--- src/rtl/ps2_pkg.sv ---
// Shared types and constants for the PS/2 host transmitter.
// Command bytes a host typically sends, plus the device acknowledge byte.
package ps2_pkg;

    typedef enum logic [2:0] {
        ST_IDLE,
        ST_INHIBIT,
        ST_REQ,
        ST_SHIFT,
        ST_ACK,
        ST_FINISH
    } ps2_state_t;

    localparam logic [7:0] CMD_SET_LED = 8'hED;
    localparam logic [7:0] CMD_ENABLE  = 8'hF4;
    localparam logic [7:0] CMD_RESET   = 8'hFF;
    localparam logic [7:0] ACK_BYTE    = 8'hFA;

    function automatic logic odd_parity(input logic [7:0] data);
        return ~^data;
    endfunction

endpackage

--- src/rtl/ps2_line_sync.sv ---
// Two-flop synchronizer for one raw PS/2 line, with a one-cycle falling-edge pulse.
// Flops reset to 1 because an idle open-collector line floats high.
module ps2_line_sync (
    input  logic clk,
    input  logic rst_n,
    input  logic raw,
    output logic level,
    output logic fall
);

    logic meta;
    logic sync;
    logic prev;

    always_ff @(posedge clk or negedge rst_n) begin
        if (!rst_n) begin
            meta <= 1'b1;
            sync <= 1'b1;
            prev <= 1'b1;
        end else begin
            meta <= raw;
            sync <= meta;
            prev <= sync;
        end
    end

    assign level = sync;
    assign fall  = prev & ~sync;

endmodule

--- src/rtl/ps2_tx.sv ---
// PS/2 host-to-device byte transmitter (open-collector line drive via *_oe).
// Optional watchdog enabled by defining PS2_TX_TIMEOUT_EN.
//
// state   | meaning
// IDLE    | lines released, waiting for a command byte
// INHIBIT | clock held low, then start bit asserted with clock still low
// REQ     | clock released, start bit held; device begins clocking
// SHIFT   | data, parity and stop bits driven on device falling edges
// ACK     | next falling edge samples the device acknowledge
// FINISH  | waits for both lines to float high again
module ps2_tx
    import ps2_pkg::*;
#(
    parameter int INHIBIT_CYCLES = 10000,
    parameter int TIMEOUT_CYCLES = 2000000
) (
    input  logic       clk,
    input  logic       rst_n,
    input  logic       tx_valid,
    input  logic [7:0] tx_data,
    output logic       tx_ready,
    input  logic       ps2_clk_in,
    input  logic       ps2_data_in,
    output logic       ps2_clk_oe,
    output logic       ps2_data_oe,
    output logic       tx_done,
    output logic       tx_err
);

    localparam int INH_W = $clog2(INHIBIT_CYCLES + 1);
    localparam logic [INH_W-1:0] INH_LOAD = INH_W'(INHIBIT_CYCLES - 1);

    ps2_state_t       state, state_d;
    logic [INH_W-1:0] timer, timer_d;
    logic [8:0]       sreg, sreg_d;
    logic [3:0]       bit_cnt, bit_cnt_d;
    logic             clk_oe, clk_oe_d;
    logic             data_oe, data_oe_d;
    logic             done, done_d;
    logic             err, err_d;

    logic clk_level, clk_fall;
    logic data_level, data_fall_unused;

    ps2_line_sync u_clk_sync (
        .clk   (clk),
        .rst_n (rst_n),
        .raw   (ps2_clk_in),
        .level (clk_level),
        .fall  (clk_fall)
    );

    ps2_line_sync u_data_sync (
        .clk   (clk),
        .rst_n (rst_n),
        .raw   (ps2_data_in),
        .level (data_level),
        .fall  (data_fall_unused)
    );

`ifdef PS2_TX_TIMEOUT_EN
    localparam int WD_W = $clog2(TIMEOUT_CYCLES + 1);
    localparam logic [WD_W-1:0] WD_LOAD = WD_W'(TIMEOUT_CYCLES - 1);
    logic [WD_W-1:0] wd, wd_d;
`else
    localparam int unused_timeout = TIMEOUT_CYCLES;
`endif

    always_ff @(posedge clk or negedge rst_n) begin
        if (!rst_n) begin
            state   <= ST_IDLE;
            timer   <= '0;
            sreg    <= '0;
            bit_cnt <= '0;
            clk_oe  <= 1'b0;
            data_oe <= 1'b0;
            done    <= 1'b0;
            err     <= 1'b0;
`ifdef PS2_TX_TIMEOUT_EN
            wd      <= '0;
`endif
        end else begin
            state   <= state_d;
            timer   <= timer_d;
            sreg    <= sreg_d;
            bit_cnt <= bit_cnt_d;
            clk_oe  <= clk_oe_d;
            data_oe <= data_oe_d;
            done    <= done_d;
            err     <= err_d;
`ifdef PS2_TX_TIMEOUT_EN
            wd      <= wd_d;
`endif
        end
    end

    always_comb begin
        state_d   = state;
        timer_d   = timer;
        sreg_d    = sreg;
        bit_cnt_d = bit_cnt;
        clk_oe_d  = clk_oe;
        data_oe_d = data_oe;
        done_d    = 1'b0;
        err_d     = 1'b0;
`ifdef PS2_TX_TIMEOUT_EN
        wd_d      = wd;
`endif
        case (state)
            ST_IDLE: begin
                clk_oe_d  = 1'b0;
                data_oe_d = 1'b0;
                if (tx_valid) begin
                    state_d   = ST_INHIBIT;
                    sreg_d    = {odd_parity(tx_data), tx_data};
                    timer_d   = INH_LOAD;
                    bit_cnt_d = '0;
                    clk_oe_d  = 1'b1;
`ifdef PS2_TX_TIMEOUT_EN
                    wd_d      = WD_LOAD;
`endif
                end
            end
            ST_INHIBIT: begin
                if (timer != '0) begin
                    timer_d = timer - INH_W'(1);
                end else if (!data_oe) begin
                    data_oe_d = 1'b1;
                end else begin
                    clk_oe_d = 1'b0;
                    state_d  = ST_REQ;
                end
            end
            ST_REQ: begin
                state_d = ST_SHIFT;
            end
            ST_SHIFT: begin
                if (clk_fall) begin
                    bit_cnt_d = bit_cnt + 4'd1;
                    // Tenth edge releases data so the line floats high as the stop bit.
                    if (bit_cnt == 4'd9) begin
                        data_oe_d = 1'b0;
                        state_d   = ST_ACK;
                    end else begin
                        data_oe_d = ~sreg[0];
                        sreg_d    = {1'b0, sreg[8:1]};
                    end
                end
            end
            ST_ACK: begin
                if (clk_fall) begin
                    done_d  = ~data_level;
                    err_d   = data_level;
                    state_d = ST_FINISH;
                end
            end
            ST_FINISH: begin
                if (clk_level && data_level) begin
                    state_d = ST_IDLE;
                end
            end
            default: begin
                state_d   = ST_IDLE;
                clk_oe_d  = 1'b0;
                data_oe_d = 1'b0;
            end
        endcase
`ifdef PS2_TX_TIMEOUT_EN
        if (state inside {ST_INHIBIT, ST_REQ, ST_SHIFT, ST_ACK}) begin
            if (wd == '0) begin
                clk_oe_d  = 1'b0;
                data_oe_d = 1'b0;
                done_d    = 1'b0;
                err_d     = 1'b1;
                state_d   = ST_FINISH;
            end else begin
                wd_d = wd - WD_W'(1);
            end
        end
`endif
    end

    assign tx_ready    = (state == ST_IDLE);
    assign ps2_clk_oe  = clk_oe;
    assign ps2_data_oe = data_oe;
    assign tx_done     = done;
    assign tx_err      = err;

endmodule

--- config.mk ---
export PLATFORM = ihp-sg13g2
export DESIGN_NAME = ps2_tx
export DESIGN_NICKNAME = d
export VERILOG_FILES = /design/src/rtl/ps2_pkg.sv /design/src/rtl/ps2_line_sync.sv /design/src/rtl/ps2_tx.sv
export SDC_FILE = /design/constraint.sdc
export NUM_CORES = 1
export LEC_CHECK = 0
export ABC_AREA = 1
export BUFFER_PORTS_ARGS = -buffer_cell sg13g2_buf_2
export CAP_MARGIN = 10
export CORE_ASPECT_RATIO = 0.9
export CORE_UTILIZATION = 40
export DETAILED_ROUTE_END_ITERATION = 10
export SLEW_MARGIN = 30
export SYNTH_ARGS = -nofsm -noshare
export SYNTH_HDL_FRONTEND = slang
export SYNTH_HIERARCHICAL = 1
export SYNTH_SLANG_ARGS = --single-unit
export TNS_END_PERCENT = 20
--- constraint.sdc ---
create_clock -name clk -period 1.95 [get_ports clk]
set_input_delay 0.195 -clock clk [delete_from_list [all_inputs] [get_ports clk]]
set_output_delay 0.195 -clock clk [all_outputs]
set_load 0.02 [all_outputs]
==> results of run 1 <==
[power groups by stage]
stage | Sequential, W | Clock (W) | Combinational [W]
after floorplan | 0.00106 | 0 | 0.0000205
after global placement | 0.00106 | 0 | 0.0000454
after detailed placement | 0.00106 | 0 | 0.0000466
after CTS | 0.00104 | 0.000354 | 0.0000468
after global routing | 0.00104 | 0.000384 | 0.0000513
final | 0.00104 | 0.000344 | 0.0000463
[layer usage]
metal	track usage, %	vias to the layer above	part of all wire [%]	wire [um]
Metal2	11.57	690	53	2824
Metal4	0	0	1.2	63
Metal5	0	-	0	0
Metal3	7.828	23	46	2480
Metal1	-	878	-	-
[worst reg2reg max path, stage by stage (launching register included)]
cell	delay, ps
dfrbpq_1	220
nor2_2	90
nand4_1	210
nor3_2	120
nand4_1	190
nor3_2	150
nand3_1	160
nand2_2	100
nand2_2	110
buf_1	150
o21ai_1	60
nand2_1	60
[path summary, 6_finish.rpt]
| kind | end | slack, ps | cells after the start |
|---|---|---|---|
| worst max-delay path | timer[1] | 200 | 11 |
| min in group asynchronous | sreg[4] | 200 | 1 |
| worst min register to register | u_clk_sync/level | 200 | 0 |
| worst min-delay path | u_clk_sync/meta | 70 | 2 |
| worst max register to register | timer[1] | 200 | 11 |
| max in group asynchronous | timer[5] | 1210 | 4 |
[registers in the layout, indices dropped and copies added, names as in the netlist]
signal,count
sreg,9
u_clk_sync/meta,1
u_data_sync/meta,1
bit_cnt,4
ps2_clk_oe,1
u_clk_sync/prev,1
timer,14
state,3
ps2_data_oe,1
tx_err,1
tx_done,1
u_data_sync/level,1
u_clk_sync/level,1
[layout make-up]
cell class                      instances  share of cell area, %
Clock buffer                            9                  3.300
Clock inverter                          1                 0.1375
Inverter                               31                  4.537
Multi-Input combinational cell        163                  37.08
Sequential cell                        39                  48.26
Timing Repair Buffer                   32                  6.691
[per-stage QoR]
stage                     setup slack [ps]  TNS, ps  hold slack (ps)  util (%)  total power (W)
after CTS                            200.2        0            62.02     45.53         0.001445
after detailed placement             214.8        0            187.3     43.96         0.001102
after floorplan                      449.2        0            183.6         -         0.001077
after global routing                -9.892   -19.15            51.25     45.61         0.001479
final                                196.6        0            73.49     45.61         0.001435
after global placement               330.3        0            184.1     43.96         0.001101
[repair_timing]
| action | 4_1_cts | 5_1_grt |
|---|---|---|
| setup buffers | 0 | 1 |
| resized for setup | 0 | 0 |
| hold endpoints to repair | 0 | 0 |
| setup endpoints to repair | 0 | 2 |
==> run summary, run 1 <==
The floorplan die height is 125.5 um. Across the placement rows, the number of tap cells is 0. The number of placed instances, taps included is 264. The cell area after layout came out at 3959 um2. The count of vias placed by the detailed router came out at 1591. The critical path class is register to register. The row count came out at 23. Leaving out fill and tap cells, the most frequent cell in the layout is nand2_1. The initial antenna violation count is 0. The net count of the mapped netlist is 253. Leaving out fill and tap cells, the most frequent cells in the layout are nand2_1, o21ai_1, dfrbpq_1. The first global-routing pass estimated 8.870 mm of wire. The share of total power dissipated in combinational logic is 3.2%. The share of the clock period used by the worst path after layout came out at 89.92%. The longest individual stage delay on the worst path is 220 ps. The combined buffer and inverter count along the critical path is 1. The wire length reported by the detailed router came out at 5.368 mm.

The maximum fanout along the worst path is 7. The static leakage power came out at 312.2 nW. The number of vias per cell came out at 5.785. The clock-pin slew on the worst setup and hold paths came out at 40 ps. For the worst-skew pair, the clock arrives at the later sink with an insertion delay of 220 ps. The cell area after placement is 3816 um2. The net count reported at finish is 289. Setup violations remaining at the end of the flow were counted as 0.

The remaining global-route overflow came out at 0. The worst min-delay path category is primary input to register. The number of max-fanout violations in the final report came out at 0. The DRC violation total after the first TritonRoute iteration came out at 53. Walking the worst path, the cells encountered are nor2_2 -> nand4_1 -> nor3_2 -> nand4_1 -> nor3_2 -> nand3_1 -> nand2_2 -> nand2_2 -> buf_1 -> o21ai_1 -> nand2_1. The global router's overall resource usage is 4.759%. The core area is 8680 um2. The worst path needs 1753 ps of the cycle, external delays included. The horizontal die dimension is 135.6 um. The number of warnings printed during yosys synthesis is 5.

CTS built an H-tree with a depth of 3. The synthesized instance count is 240. The startpoint identified for the worst register-to-register timing path is timer[0]. At the end of routability-driven placement, the weighted congestion stood at 0.4904.

The flow ran to the end, and the final reports show no timing, DRC or antenna violations. The worst relative slew slack is 89.45%. The HPWL after detailed placement came out at 4.088 mm.

The first-pass iteration count of the detailed router is 4. The power share of the sequential group came out at 72.8%. The fraction of layout instances using a drive strength above 1 came out at 13.45%. The synthesis-to-layout area growth came out at 8.774%. The starting density of the core is 41.93%.

The internal power of the cells totals 0.001234 W. The arrival time reported for the critical path endpoint is 1860 ps. The die covers 17010 um2. The residual DRC count is 0.

The mean instance size in the synthesized netlist is 15.17 um2. Based on the critical path, the design can be clocked at up to 570.3 MHz. The number of buffers created by CTS is 9. The multi-input combinational cells in the finished layout cover a total of 1468 um2. The number of nets with antenna violations after routing is 0. The cell sitting at the root of the clock tree is a buf_4.

The highest ir drop seen on vdd came out at 0.002152 V. The switching share of power is 13.99%. The hold violation count in the final report came out at 0. The clock passes through at most 2 buffers. In this run the cell area of the synthesized design comes to 3640 um2. The filler cell count came out at 530.

The number of top-level design ports came out at 18. Tracing the worst setup path back leads to its startpoint at timer[0]. The areal power density over the cells is 362.4 nW/um2. The type of destination of the critical path is a register. The count of buffers added on input and output ports is 17. The hold buffer count at CTS is 0. The area taken by flip-flops and latches came out at 1911 um2. The clock sink total is 39. TritonCTS built the clock tree. The clock network burns 24.0% of the power. The cell family with the largest share of critical-path delay is simple AND/OR/NAND/NOR gates. The maximum number of pins on one net before global-route repair is 9. The wire length per cell is 19.52 um. The number of global-route vias before repair is 1551.

The data required time of the worst path came out at 2060 ps. The count of final max-slew check failures came out at 0. The worst setup path is launched from a register.

The count of antenna diodes in the layout came out at 0. The startpoint identified for the worst hold timing path is ps2_clk_in. The power spent charging and discharging nets is 0.0002007 W. The max capacitance violation total came out at 0.

The transition time of the tightest slew-check pin is 264.6 ps. The slowest stage of the critical path is the dfrbpq_1 cell. Excluding fillers, the count of instances in the completed layout stands at 275. The largest clock skew in the final design came out at 3.951 ps.
Note: power is estimated with default switching activity, not from simulation.
==> run 2, diff against run 1 <==
==> constraint.sdc (replaced) <==
create_clock -name clk -period 1.68 [get_ports clk]
set_input_delay 0.168 -clock clk [delete_from_list [all_inputs] [get_ports clk]]
set_output_delay 0.168 -clock clk [all_outputs]
set_load 0.02 [all_outputs]
==> run 2 against run 1 <==
Against the previous run:
- clock power rose by 18%
- critical endpoint is now timer[5]
- sequential power rose by 16%
- total power rose by 17%
- via count rose by 3.8%
- critical path depth did not move
==> run summary, run 2 (synthesis results as in run 1) <==
The deepest clock path buffer count came out at 2. The number of buffers inserted by port buffering is 17. The total setup violations reported at the end of the flow came out at 0. The initialized floorplan defines 23 standard-cell rows. Along the worst path, the maximum fanout reaches 6. In this run the worst hold path is classified as primary input to register. Clock skew on the completed layout was measured at 9.552 ps. The number of buffers created by CTS is 9.

The number of non-filler instances in the completed layout is 288. The root buffer selected by CTS is buf_4. The DRC violation total after the first TritonRoute iteration came out at 74. The first global-routing pass estimated 8.956 mm of wire. The analysis attributes to cell leakage a power of 305.9 nW.

Leaving out fill and tap cells, the most frequent cell in the layout is nand2_1. The fraction of layout instances using a drive strength above 1 is 14.58%. The number of global-route vias before repair came to 1619. Clock-pin slew was measured on the worst setup and hold paths at 40 ps. The wire length reported by the detailed router is 5.786 mm. Dividing the detail-routed via count by the number of cells gives 5.733. The share of the clock period used by the worst path after layout is 93.52%. The flow ran to the end, and the final reports show no timing, DRC or antenna violations.

Buffers inserted to repair hold after CTS numbered 0. By startpoint and endpoint, the worst setup path is classified as register to register. The highest ir drop seen on vdd came out at 0.003033 V. The area growth from synthesis to layout is 11.96%. The shortest clock period the worst path allows after layout is 1571 ps. The register-to-register path setup slack is 110 ps. In the global route stage, Metal3 resource usage came out at 8.084%. The starting density of the core is 41.93%. The count of antenna diodes in the layout came out at 0. After legalization and detailed placement, the total HPWL measured 4.145 mm. The final weighted congestion in routability-driven placement is 0.4887.

The clock sink total is 39. TritonCTS built the clock tree. The first-pass iteration count of the detailed router is 4. The flip-flop count of the largest register after layout came out at 14.

After global routing the overflow that remains totals 0. The tightest hold path in the finished design has a slack of 40.54 ps. At the worst endpoint, the arrival time is 1670 ps. The worst relative slew slack came out at 90.61%. The global routing usage on Metal2 came out at 11.70%. The number of tap instances came out at 0.

The residual DRC count is 0. The areal power density over the cells is 410.7 nW/um2. The number of top-level design ports came out at 18.

The die is 125.5 um tall. The maximum number of pins on one net before global-route repair came out at 9. The number of nets with antenna violations after routing is 0. The number of placed instances, taps included came out at 268. The number of max-fanout violations in the final report is 0. The largest registers in the layout are timer: 14 flops, sreg: 9 flops, bit_cnt: 4 flops.

The hold violation count in the final report came out at 0. The clock latency at the later pin of the worst-skew pair came out at 230 ps. The die covers 17010 um2. Dividing the detail-routed wire length by the instance count gives 20.09 um. The type of element launching the critical path is a register. The busiest metal layer after global routing is Metal2. The max capacitance violation total came out at 0. The final critical-path setup slack is 108.9 ps. The initial antenna violation count came out at 0. The final core area utilization came out at 46.95%.

The transition time of the tightest slew-check pin is 235.5 ps. The upper clock frequency limit is 636.5 MHz. The Metal4 track demand over resource is 0%. The net count of the finished layout is 302. The data required time of the worst path came out at 1780 ps.

The routed layout has 1651 vias. The type of destination of the critical path is a register. The clock tree synthesis step divided the H-tree into 3 levels.

The core area is 8680 um2. The library cells used most frequently in the layout, excluding fill and tap cells, are nand2_1, o21ai_1, dfrbpq_1. The count of final max-slew check failures was 0. Global routing used 4.861% of the available tracks across all layers. More flip-flops sit in one register than any other, and that register is timer. The pre-CTS setup slack came out at 75.20 ps. In this run the horizontal extent of the chip is 135.6 um.
==> run 2: changes by cell type in the layout (fill, tap and decap cells not counted) <==
cell      delta
buf_1       +10
buf_4        +2
buf_2        +1
dfrbpq_1     -1
dfrbpq_2     +1
nand2_1      -1
nand2_2      +1
==> run 2: critical path, stage by stage, from the launching register on <==
cell	delay, ps
dfrbpq_1	210
nor2_2	80
nand4_1	140
nor3_2	130
nand4_1	180
nor3_2	150
nand3_1	140
buf_1	100
a21oi_2	80
buf_2	130
nand2_1	60
o21ai_1	40
==> run 2: routing by layer <==
metal,routed length (um),part of all wire [%],vias to the layer above
Metal1,-,-,909
Metal5,0,0,-
Metal2,3121,54,723
Metal3,2557,44,19
Metal4,108,1.9,0
==> run 2: final cells by class <==
class                   instances  area, um2
repair buffers                 45      375.6
flip-flops and latches         39       1912
clock inverters                 1      5.443
fillers                       525       4605
clock buffers                   9      130.6
inverters                      31      179.6
multi-input cells             163       1471
==> run 2: where the power goes <==
group	switching, W	internal [W]
Sequential	0.00000197	0.00121
Combinational	0.0000302	0.0000242
Clock	0.000208	0.000198
Total	0.000240	0.00143
==> run 2: per-stage QoR <==
stage / setup TNS, ps / total power [W] / cell area (um2)
2_1_floorplan: 0 / 0.001250 / 3640
3_3_place_gp: 0 / 0.001279 / 3847
3_5_place_dp: 0 / 0.001281 / 3847
4_1_cts: 0 / 0.001683 / 3983
5_1_grt: -77.65 / 0.001723 / 4075
6_report: 0 / 0.001674 / 4075
==> run 2: what timing repair did <==
action / CTS / global route
endpoints found under the setup margin: 0 / 6
setup buffers: 0 / 10
resized for setup: 0 / 6
==> run 2: worst paths after layout <==
path / start / to / depth (start not counted)
setup / recovery: timer[1] / timer[5] / 11
hold / removal: ps2_data_in / u_data_sync/meta / 2
setup reg to reg: timer[1] / timer[5] / 11
hold reg to reg: u_data_sync/meta / u_data_sync/level / 0
max in group asynchronous: rst_n / timer[4] / 3
min in group asynchronous: rst_n / sreg[5] / 1
==> run 3, diff against run 2 <==
--- a/config.mk
+++ b/config.mk
@@ -11,6 +11,7 @@
 export CORE_ASPECT_RATIO = 0.9
 export CORE_UTILIZATION = 40
 export DETAILED_ROUTE_END_ITERATION = 10
+export MAX_ROUTING_LAYER = Metal4
 export SLEW_MARGIN = 30
 export SYNTH_ARGS = -nofsm -noshare
 export SYNTH_HDL_FRONTEND = slang
==> run 3 against run 2 <==
Against the previous run:
- maximum frequency hardly changed
- register-to-register slack hardly changed
- clock power hardly changed
- largest power group unchanged
- non-clock buffer count stayed put
- worst hold slack better by 0.85 ps
- die area stayed put
- via count is 0.12% lower
- total power hardly changed
- sequential power hardly changed
- highest routed layer unchanged
==> run summary, run 3 (synthesis results as in run 1) <==
The flow ran to the end, and the final reports show no timing, DRC or antenna violations. The number of hold buffers added after CTS was 0. More flip-flops sit in one register than any other, and that register is timer. The switching share of power is 14.28%. In the final layout, the share of cells above drive strength 1 is 14.58%.

Overall power consumption after layout is estimated at 0.001673 W. The internal power of the cells totals 0.001433 W. The number of cells on the worst hold path is 2. For the worst flop-to-flop path, the logic depth is 11. The clock network burns 24.2% of the power. The setup TNS is 0 ps. The number of vias per cell is 5.726. The wire length reported by the detailed router is 5.781 mm. The worst min-delay path category is primary input to register. The DRC violation total after the first TritonRoute iteration came out at 62.

In the final layout, the registers with the most flip-flops are timer: 14 flops, sreg: 9 flops, bit_cnt: 4 flops. The areal power density over the cells came out at 410.4 nW/um2. The initial antenna violation count came out at 0.

The count of antenna diodes in the layout is 0. For this run, the post-layout net count is 302. The maximum fanout along the worst path came out at 6. The longest clock path from root to sink contains 2 buffers.

The upper clock frequency limit is 636.4 MHz. The first-pass iteration count of the detailed router came out at 4. The library cell used most frequently in the layout, excluding fill and tap cells, is nand2_1. The residual DRC count is 0. The analysis attributes to cell leakage a power of 305.9 nW. STA classifies the critical path startpoint as a register.

The number of global-route vias before repair was 1627. The worst setup path is of the register to register kind. The HPWL after detailed placement came out at 4.145 mm. The clock sink total is 39. The count of vias placed by the detailed router is 1649. At the end of routability-driven placement, the weighted congestion stood at 0.6093. For this design the total switching power over the nets is 0.0002389 W.

The filler cell count is 525. The shortest clock period the worst path allows after layout is 1571 ps. The worst hold slack is 41.39 ps. At the pin with the least slew margin, the transition time is 248.6 ps. The flip-flop count of the largest register after layout is 14. The largest clock skew in the final design is 9.015 ps. In the layout the commonest cells are nand2_1, o21ai_1, dfrbpq_1. For the worst setup path, the data required time is 1780 ps. The arrival time reported for the critical path endpoint is 1670 ps. The share of the clock period used by the worst path after layout came out at 93.53%. The endpoint of the worst register-to-register path is timer[5]. The hold violation count in the final report was 0. The global router's overall resource usage came out at 6.726%. Setup violations remaining at the end of the flow were counted as 0. The CTS tree is done. For hold timing, the worst endpoint is u_data_sync/meta.

The root buffer selected by CTS is buf_4. In this run the remaining antenna-violating nets after routing total 0. The area of the die is 17010 um2. The core area is 8680 um2.

At the later pin of the worst-skew pair, clock insertion delay measures 230 ps. The worst hold path begins at ps2_data_in. The share of total power dissipated in combinational logic is 3.3%.

The routed design uses 72 um of Metal4 wire. The top routing layer in use is Metal4. The H-tree was split into 3 levels. The row count is 23. The type of destination of the critical path is a register. The horizontal die dimension came out at 135.6 um. The routed length on Metal2 is 3.184 mm. Dividing the detail-routed wire length by the instance count gives 20.07 um. Measured against its own limit, the worst slew margin works out to 90.08%. The number of top-level design ports is 18.

The power share of the sequential group came out at 72.5%. The number of max-fanout violations in the final report came out at 0. The number of buffers inserted by port buffering came out at 17. After global routing the overflow that remains totals 0. The number of buffers created by CTS is 9. The count of final max-slew check failures was 0. The floorplan die height is 125.5 um. The first global-routing pass estimated 8.992 mm of wire. Compared with the post-synthesis result, the final layout area differs by 11.96%. The Metal3 routed wirelength came out at 2.524 mm. During tapcell insertion the tool placed 0 well taps. The clock-pin slew on the worst setup and hold paths is 40 ps. The max capacitance violation total is 0. For this configuration, the core starts out at a cell density of 41.93%. The highest ir drop seen on vdd is 0.003009 V. Entering global routing, the biggest net connects 9 pins. The startpoint of the most critical register-to-register path is timer[1]. The worst register-to-register path has a setup slack of 110 ps.
==> run 3: cell counts in the layout (fill, tap and decap cells not counted) <==
Identical to the previous run, type by type.
==> run 3: what timing repair did <==
| item | 4_1_cts | 5_1_grt |
|---|---|---|
| setup buffers | 0 | 10 |
| resized for setup | 0 | 6 |
| setup endpoints to repair | 0 | 6 |
==> run 3: cell type report <==
class | instances | area (um2) | share of cell area, %
clock inverters | 1 | 5.443 | 0.1336
repair buffers | 45 | 375.6 | 9.216
multi-input cells | 163 | 1471 | 36.11
clock buffers | 9 | 130.6 | 3.206
inverters | 31 | 179.6 | 4.408
flip-flops and latches | 39 | 1912 | 46.93
==> run 3: metrics by stage <==
stage	instances	instance area, um2	setup WS, ps	utilization [%]
6_report	288	4075	108.7	46.95
5_1_grt	288	4075	-27.47	46.95
4_1_cts	278	3983	62.13	45.88
3_5_place_dp	268	3847	75.20	44.31
3_3_place_gp	268	3847	165.9	44.31
2_1_floorplan	240	3640	179.2	-
==> run 3: how the worst max path moves through the flow <==
stage / start / end / slack, ps
floorplan: timer[0] / timer[8] / 180
global placement: timer[0] / timer[0] / 170
detailed placement: timer[0] / timer[10] / 80
CTS: timer[0] / timer[10] / 60
global route: timer[1] / timer[10] / -30
finish: timer[1] / timer[5] / 110
==> run 3: per-layer routing <==
layer / track usage (%) / vias up
Metal5: - / -
Metal4: 0 / 0
Metal3: 8.063 / 21
Metal2: 11.76 / 722
Metal1: - / 906
==> run 3: critical path: stages, from the launching register on <==
cell and delay [ps]:
dfrbpq_1 210, nor2_2 80, nand4_1 140, nor3_2 130, nand4_1 190, nor3_2 150, nand3_1 140, buf_1 100
a21oi_2 80, buf_2 130, nand2_1 60, o21ai_1 40
==> run 3: power by group through the flow <==
stage | clock network (W) | registers, W | logic (W)
global route | 0.000452 | 0.00121 | 0.0000601
detailed placement | 0 | 0.00123 | 0.0000550
floorplan | 0 | 0.00123 | 0.0000237
global placement | 0 | 0.00123 | 0.0000538
finish | 0.000405 | 0.00121 | 0.0000545
CTS | 0.000417 | 0.00121 | 0.0000549
